`src/rtl/stopwatch_ctrl_pkg.sv`:
```
// Shared types and constants for the stopwatch controller.
// Latency: n/a (declarations only).
// Backpressure: n/a; the commands are single-cycle pulses with no handshake.
package stopwatch_ctrl_pkg;

    localparam int DIGIT_W = 4;

    typedef enum logic [1:0] {
        IDLE  = 2'd0,
        RUN   = 2'd1,
        PAUSE = 2'd2
    } state_t;

endpackage

```
`src/rtl/stopwatch_ctrl_bcd_digit_inc.sv`:
```
// Single BCD digit incrementer with a configurable wrap value and carry-out.
// Latency: combinational, zero cycles.
// Backpressure: none; enable qualifies the increment and carry chains to the next digit.
module bcd_digit_inc
    import stopwatch_ctrl_pkg::*;
(
    input  logic [DIGIT_W-1:0] value,
    input  logic               enable,
    input  logic [DIGIT_W-1:0] max,
    output logic [DIGIT_W-1:0] next_val,
    output logic               carry
);

    // Carry fires only when this digit is enabled and sits at its last value.
    always_comb begin
        carry    = enable && (value == max);
        next_val = value;
        if (enable) begin
            next_val = carry ? '0 : value + 1'b1;
        end
    end

endmodule

```
`src/rtl/stopwatch_ctrl.sv`:
```
// Two-digit BCD stopwatch: prescaled tick, IDLE/RUN/PAUSE control, optional lap freeze (STOPWATCH_LAP_EN).
// Latency: digits update on the edge after the prescaler terminal cycle; running follows the state on the same edge.
// Backpressure: none; start_stop/clear/lap are sampled every cycle and a held level counts once per cycle.
module stopwatch_ctrl
    import stopwatch_ctrl_pkg::*;
#(
    parameter int TICK_DIV = 100000000,
    parameter int ONES_MAX = 9,
    parameter int TENS_MAX = 5
) (
    input  logic               clk,
    input  logic               rst,
    input  logic               start_stop,
    input  logic               clear,
`ifdef STOPWATCH_LAP_EN
    input  logic               lap,
`endif
    output logic [DIGIT_W-1:0] ones,
    output logic [DIGIT_W-1:0] tens,
    output logic               running,
    output logic               wrap
);

    localparam int PW = $clog2(TICK_DIV);
    localparam logic [PW-1:0] PRESC_LAST = PW'(TICK_DIV - 1);

    state_t               state;
    state_t               state_nxt;
    logic [PW-1:0]        presc;
    logic                 tick;
    logic [DIGIT_W-1:0]   ones_q;
    logic [DIGIT_W-1:0]   tens_q;
    logic [DIGIT_W-1:0]   ones_nxt;
    logic [DIGIT_W-1:0]   tens_nxt;
    logic                 ones_cy;
    logic                 tens_cy;

    // A tick is the terminal prescaler cycle, and only counts while running.
    assign tick = (state == RUN) && (presc == PRESC_LAST);

    // Next-state: clear beats start_stop; start_stop toggles between RUN and PAUSE.
    always_comb begin
        state_nxt = state;
        if (clear) begin
            state_nxt = IDLE;
        end else if (start_stop) begin
            case (state)
                IDLE:    state_nxt = RUN;
                RUN:     state_nxt = PAUSE;
                PAUSE:   state_nxt = RUN;
                default: state_nxt = IDLE;
            endcase
        end
    end

    // State register; running is registered from the next state so both move together.
    always_ff @(posedge clk) begin
        if (rst) begin
            state   <= IDLE;
            running <= 1'b0;
        end else begin
            state   <= state_nxt;
            running <= (state_nxt == RUN);
        end
    end

    // Prescaler advances only in RUN; PAUSE holds it so a resume continues mid-period.
    always_ff @(posedge clk) begin
        if (rst || clear || (state == IDLE)) begin
            presc <= '0;
        end else if (state == RUN) begin
            presc <= tick ? '0 : presc + 1'b1;
        end
    end

    bcd_digit_inc u_ones (
        .value    (ones_q),
        .enable   (tick),
        .max      (DIGIT_W'(ONES_MAX)),
        .next_val (ones_nxt),
        .carry    (ones_cy)
    );

    bcd_digit_inc u_tens (
        .value    (tens_q),
        .enable   (ones_cy),
        .max      (DIGIT_W'(TENS_MAX)),
        .next_val (tens_nxt),
        .carry    (tens_cy)
    );

    // Live count and the one-cycle rollover pulse when the tens digit carries out.
    always_ff @(posedge clk) begin
        if (rst || clear) begin
            ones_q <= '0;
            tens_q <= '0;
            wrap   <= 1'b0;
        end else begin
            ones_q <= ones_nxt;
            tens_q <= tens_nxt;
            wrap   <= tens_cy;
        end
    end

`ifdef STOPWATCH_LAP_EN
    logic               frozen;
    logic [DIGIT_W-1:0] lap_ones;
    logic [DIGIT_W-1:0] lap_tens;

    // Lap toggles the display freeze in RUN; the live count underneath keeps going.
    always_ff @(posedge clk) begin
        if (rst || clear) begin
            frozen   <= 1'b0;
            lap_ones <= '0;
            lap_tens <= '0;
        end else if (lap && (state == RUN)) begin
            frozen <= ~frozen;
            if (!frozen) begin
                lap_ones <= ones_q;
                lap_tens <= tens_q;
            end
        end
    end

    assign ones = frozen ? lap_ones : ones_q;
    assign tens = frozen ? lap_tens : tens_q;
`else
    assign ones = ones_q;
    assign tens = tens_q;
`endif

endmodule

```
`config.mk`:
```
export PLATFORM = asap7
export DESIGN_NAME = stopwatch_ctrl
export DESIGN_NICKNAME = d
export VERILOG_FILES = /design/src/rtl/stopwatch_ctrl_pkg.sv /design/src/rtl/stopwatch_ctrl_bcd_digit_inc.sv /design/src/rtl/stopwatch_ctrl.sv
export SDC_FILE = /design/constraint.sdc
export NUM_CORES = 1
export LEC_CHECK = 0
export BUFFER_PORTS_ARGS = -buffer_cell BUFx4_ASAP7_75t_R
export CAP_MARGIN = 30
export CORE_MARGIN = 0.5
export CORE_UTILIZATION = 27
export CORNER = TC
export DETAILED_ROUTE_END_ITERATION = 10
export PLACE_DENSITY = 0.47
export REMOVE_ABC_BUFFERS = 1
export SETUP_SLACK_MARGIN = 40.0
export SYNTH_ARGS = -nofsm -noshare
export SYNTH_HDL_FRONTEND = slang
export SYNTH_HIERARCHICAL = 1
export SYNTH_MINIMUM_KEEP_SIZE = 0
export SYNTH_SLANG_ARGS = --single-unit
```
`constraint.sdc`:
```
# times in ps, capacitances in fF
create_clock -name clk -period 640 [get_ports clk]
set_input_delay 0 -clock clk [delete_from_list [all_inputs] [get_ports clk]]
set_output_delay 0 -clock clk [all_outputs]
set_load 2 [all_outputs]
```
* Word-level counts from Yosys, hierarchy flattened
Index checks and enable logic that the tools add are counted.
** Storage, ports and cells
- Register bits after elaboration :: 39
- Input bits :: 4
** Cells by class
- Add/subtract/negate cells :: 3
- Equal/unequal tests :: 6
- Multiplexer cells :: 6
- Reductions and logical operators :: 7
** Operators by type and width (count)
- $add 27x1->27 const B :: 1
- $eq 27x27->1 const B :: 1
- $mux 27 :: 1
- $add 4x1->4 const B :: 2
- $mux 4 :: 2
- $eq 2x1->1 const B :: 2
- $eq 4x3->1 const B :: 1
- $eq 4x4->1 const B :: 1
- $mux 2 :: 2
- $pmux 2 s2 :: 1
- $logic_and 1x1->1 :: 3
- $eq 2x2->1 const B :: 1
- $logic_not 2->1 :: 1
- $logic_or 1x1->1 :: 2
- $reduce_or 2->1 :: 1

* Depth between registers and ports, before layout
- Depth in word-level cells :: 6
- Depth in mapped cells :: 12
- Mapped depth without buffers :: 10

* Hierarchy
Netlist, hierarchy kept.
** By module, submodules not included
- stopwatch_ctrl :: instances 1, cells each 188, area an instance 25.530 sq um, seq. area each 11.372 sq um
- bcd_digit_inc :: instances 2, cells each 22, area an instance 3.003 sq um, seq. area each 0.000 sq um

* Least setup slack after synthesis
No wires, ideal clock.
- Path type :: register to register
- From :: register presc[0]
- To :: register tens_q[3] (netlist: tens[3])
- Arrival time :: 418.8 ps
- Required time :: 622.6 ps
- Slack :: 203.7 ps
- Cell stages (with the launch flop) :: 12
- Path buffers :: 1
- Period minus slack after synthesis :: 436.3 ps
- Path through :: DFFHQNx1 > OR2x2 > OR5x1 > BUFx2 > NOR2x1 > AND5x1 > OAI21x1 > NOR3x1 > AND4x1 > XNOR2x2 > OA31x2 > AND2x2
** Between the ends
- Longest elaborated chain between the ends :: 5
** Ends and longest elaborated chain
- start: declaration :: RTL line stopwatch_ctrl.sv:29 : logic [PW-1:0] presc;
- start signal: assignment :: RTL line stopwatch_ctrl.sv:72 : presc <= tick ? '0 : presc + 1'b1;
- $eq 27x27->1 * :: RTL line stopwatch_ctrl.sv:39 : assign tick = (state == RUN) && (presc == PRESC_LAST);
- $logic_and 1x1->1 * :: RTL line stopwatch_ctrl.sv:39
- net tick :: RTL line stopwatch_ctrl.sv:30 : logic tick;
- $logic_and 1x1->1 * :: RTL line stopwatch_ctrl_bcd_digit_inc.sv:16 : carry = enable && (value == max);
- net ones_cy :: RTL line stopwatch_ctrl.sv:35 : logic ones_cy;
- $logic_and 1x1->1 :: RTL line stopwatch_ctrl_bcd_digit_inc.sv:16
- $mux 4 :: RTL line stopwatch_ctrl_bcd_digit_inc.sv:19 : next_val = carry ? '0 : value + 1'b1;
- end signal: assignment :: RTL line stopwatch_ctrl.sv:100 : tens_q <= tens_nxt;
- end: declaration :: RTL line stopwatch_ctrl.sv:32 : logic [DIGIT_W-1:0] tens_q;
The timed path passes the listed nets; every way through them passes the cells marked *.
A chain may end at the register's enable or synchronous reset.

* Final worst setup path
Same ends and word-level chain as after synthesis.

==> results.ini <==
[critical_path]
r2r-end = tens[3]
cp_max_fo = 11
crit_type = flip-flop to flip-flop
arrival_ps = 519
start_kind = flip-flop
r2r-start = presc[0]
reg2reg_depth = 10
required_ps = 695
reg2reg_slack_ps = 176
end_kind = flip-flop

[logic_synthesis]
netlist_instances = 232
synthDistinctLibCells = 32
avgSynthCellArea_um2 = 0.136
synth-seq-cells = 39
synth-main-ff-cell = DFFHQNx1
ys_seq_area_frac = 0.361
ys_async_sr_fraction = 0
synth_warnings = 34
syn_area_um2 = 31.5

[power_and_ir_drop]
p_per_area_nw_per_um2 = 3820
power.static_leakage_uw = 0.0320
total_power_uw = 136
vdd.ir_drop.worst_v = 0.00118

[final_layout]
finalInstanceArea_um2 = 35.6
fin_util = 0.314
drive_gt1_frac = 0.360
diodes = 0
instances_no_fill = 328
syn2layout_area_growth_pct = 12.8
nets = 253
nFillCells = 532

[clock_network]
postCtsHoldBufs = 2
post_cts_resized = 0
cts.htree.levels = 2
clockRootBuffer = BUFx4
clk_latency_ps = 56
post-cts-setup-buffer-count = 0
cts_buffers = 5
path_clk_slew_ps = 23
cts_tree = done
cts_num_sinks = 39
clock_path_buffers = 2

[route]
detailedRoute.firstIterationViolations = 15
vias = 1940
routedWlPerCell_um = 1.47
routed_wl_um = 482
drtPass1Iterations = 2
viasPerCell = 5.91
drc = 0
ant_nets = 0

[grt]
grt_max_degree = 16
grt_pass1_vias = 1798
grtUsageTotal = 0.0451
grt_pass1_wl_um = 807
overflow = 0

[timing]
skew_ps = 3.20
setup_violations = 0
slew_headroom = 0.575
rsz0062_at_grt = false
fin_crit_sh = 0.725
clock.fmax_mhz = 2160
tns_ps = 0
worst_pin_slew_ps = 136
hold_viol_final = 0
drv_slew = 0
fin_crit_ps = 464

[die]
core_um2 = 113
fp.dieArea_um2 = 139
io_pins = 14
rows = 39
fp.dieW_um = 11.8
die_h_um = 11.8
initial_core_util = 0.279

[placed_design]
port_buffers = 13
hpwl_um = 350
place_area_um2 = 34.3
place.gp.congestion = 0.488
placed_cells = 318

[min_path]
hp-start = rst
worstHoldEndpoint = presc[0]
min_delay_path_depth = 3
holdCritPathClass = primary input to flip-flop

[status]
status = completed

[job]
maxCapViolations = 0

==> sequential cells by signal, indices dropped and copies added, names as in the netlist <==
register / count
tens: 4
state: 2
wrap: 1
presc: 27
ones: 4
running: 1
==> Yosys cell counts, types with 2 or more instances <==
| library cell | count | share of area |
|---|---|---|
| NAND2x1 | 6 | 0.017 |
| OA21x2 | 6 | 0.019 |
| BUFx3 | 2 | 0.0055 |
| BUFx6f | 3 | 0.014 |
| OAI21x1 | 14 | 0.052 |
| OA211x2 | 3 | 0.011 |
| NOR3x1 | 2 | 0.010 |
| NOR2x1 | 5 | 0.014 |
| AO221x1 | 2 | 0.0092 |
| AND3x1 | 16 | 0.044 |
| OA31x2 | 8 | 0.055 |
| AND4x1 | 5 | 0.016 |
| INVx1 | 23 | 0.032 |
| BUFx2 | 8 | 0.018 |
| OR2x2 | 7 | 0.019 |
| OR4x1 | 12 | 0.039 |
| XOR2x1 | 2 | 0.011 |
| OR5x1 | 7 | 0.026 |
| OR3x1 | 12 | 0.033 |
| AND2x2 | 19 | 0.053 |
| AO21x1 | 2 | 0.0055 |
| XOR2x2 | 16 | 0.081 |
| XNOR2x2 | 5 | 0.025 |
| DFFHQNx1 | 39 | 0.36 |
==> layout by cell type, fill, tap and decap left out <==
cell and n:
OAI21x1 14, NAND2x1 6, NAND3x1 1, OA211x2 3, INVx2 1, OA21x2 6, AO21x1 2, TIEHIx1 5
BUFx4 18, AND2x4 1, XOR2x2 16, NOR3x1 2, OR5x1 7, BUFx10 3, AND3x1 16, AO221x1 2
AND2x2 19, BUFx2 2, INVx1 23, TIELOx1 5, AND4x1 5, OR3x1 12, AOI221x1 1, AND5x1 1
DFFHQNx1 39, OR2x2 7, XOR2x1 2, NOR2x1 5, OR4x1 12, OA31x2 8, XNOR2x2 5, AND3x2 1
==> worst max path at each step <==
stage                  start      end  slack [ps]  cells after the start
floorplan           presc[0]  tens[3]         200                     10
global placement    presc[0]  tens[3]         181                     10
detailed placement  presc[0]  tens[3]         176                     10
CTS                 presc[0]  tens[3]         177                     10
global route        presc[0]  tens[3]         163                     10
finish              presc[0]  tens[3]         176                     10
==> metrics by stage <==
stage | setup slack [ps] | hold slack (ps)
global route | 163 | 6.67
CTS | 177 | 7.70
global placement | 181 | 39.0
detailed placement | 176 | 39.1
finish | 176 | 7.30
floorplan | 200 | 10.7
==> per-layer routing <==
layer / track usage / vias to the layer above / routed length [um]
M4: 0.0146 / 10 / 31
M3: 0.0898 / 75 / 232
M5: 0.00931 / 0 / 7
M2: 0.106 / 1035 / 211
M1: - / 820 / -
M7: 0 / - / 0
M6: 0 / 0 / 0
==> final cells by class <==
class | count | area (um^2) | area share
multi-input combinational | 154 | 17.8 | 0.501
sequential | 39 | 11.4 | 0.320
tap | 78 | 2.27 | 0.0640
timing repair buffer | 15 | 1.47 | 0.0414
clock buffer | 8 | 1.12 | 0.0316
inverter | 24 | 1.06 | 0.0299
tie | 10 | 0.437 | 0.0123
==> power by group <==
group | leakage [uW] | switching, uW | internal [uW]
Clock | 0.00152 | 24.6 | 33.7
Combinational | 0.0220 | 2.95 | 2.17
Sequential | 0.00854 | 0.357 | 71.9
==> critical path, cell delays in order (launching register included) <==
cell,delay [ps]
DFFHQNx1,68
OR2x2,32
OR5x1,81
NOR2x1,31
AND5x1,59
OAI21x1,36
NOR3x1,36
AND4x1,38
XNOR2x2,36
OA31x2,25
AND2x2,20
==> logic make-up (layout without fill, tap and decap cells) <==
group           after synthesis  after routing  share of synthesized area
buf+inv                      37             47                     0.0717
compound gates               36             36                      0.159
flops                        39             39                      0.361
simple gates                 95             95                      0.288
other cells                   2             10                    0.00277
xor+xnor                     23             23                      0.118
(Power assumes the default switching activity.)
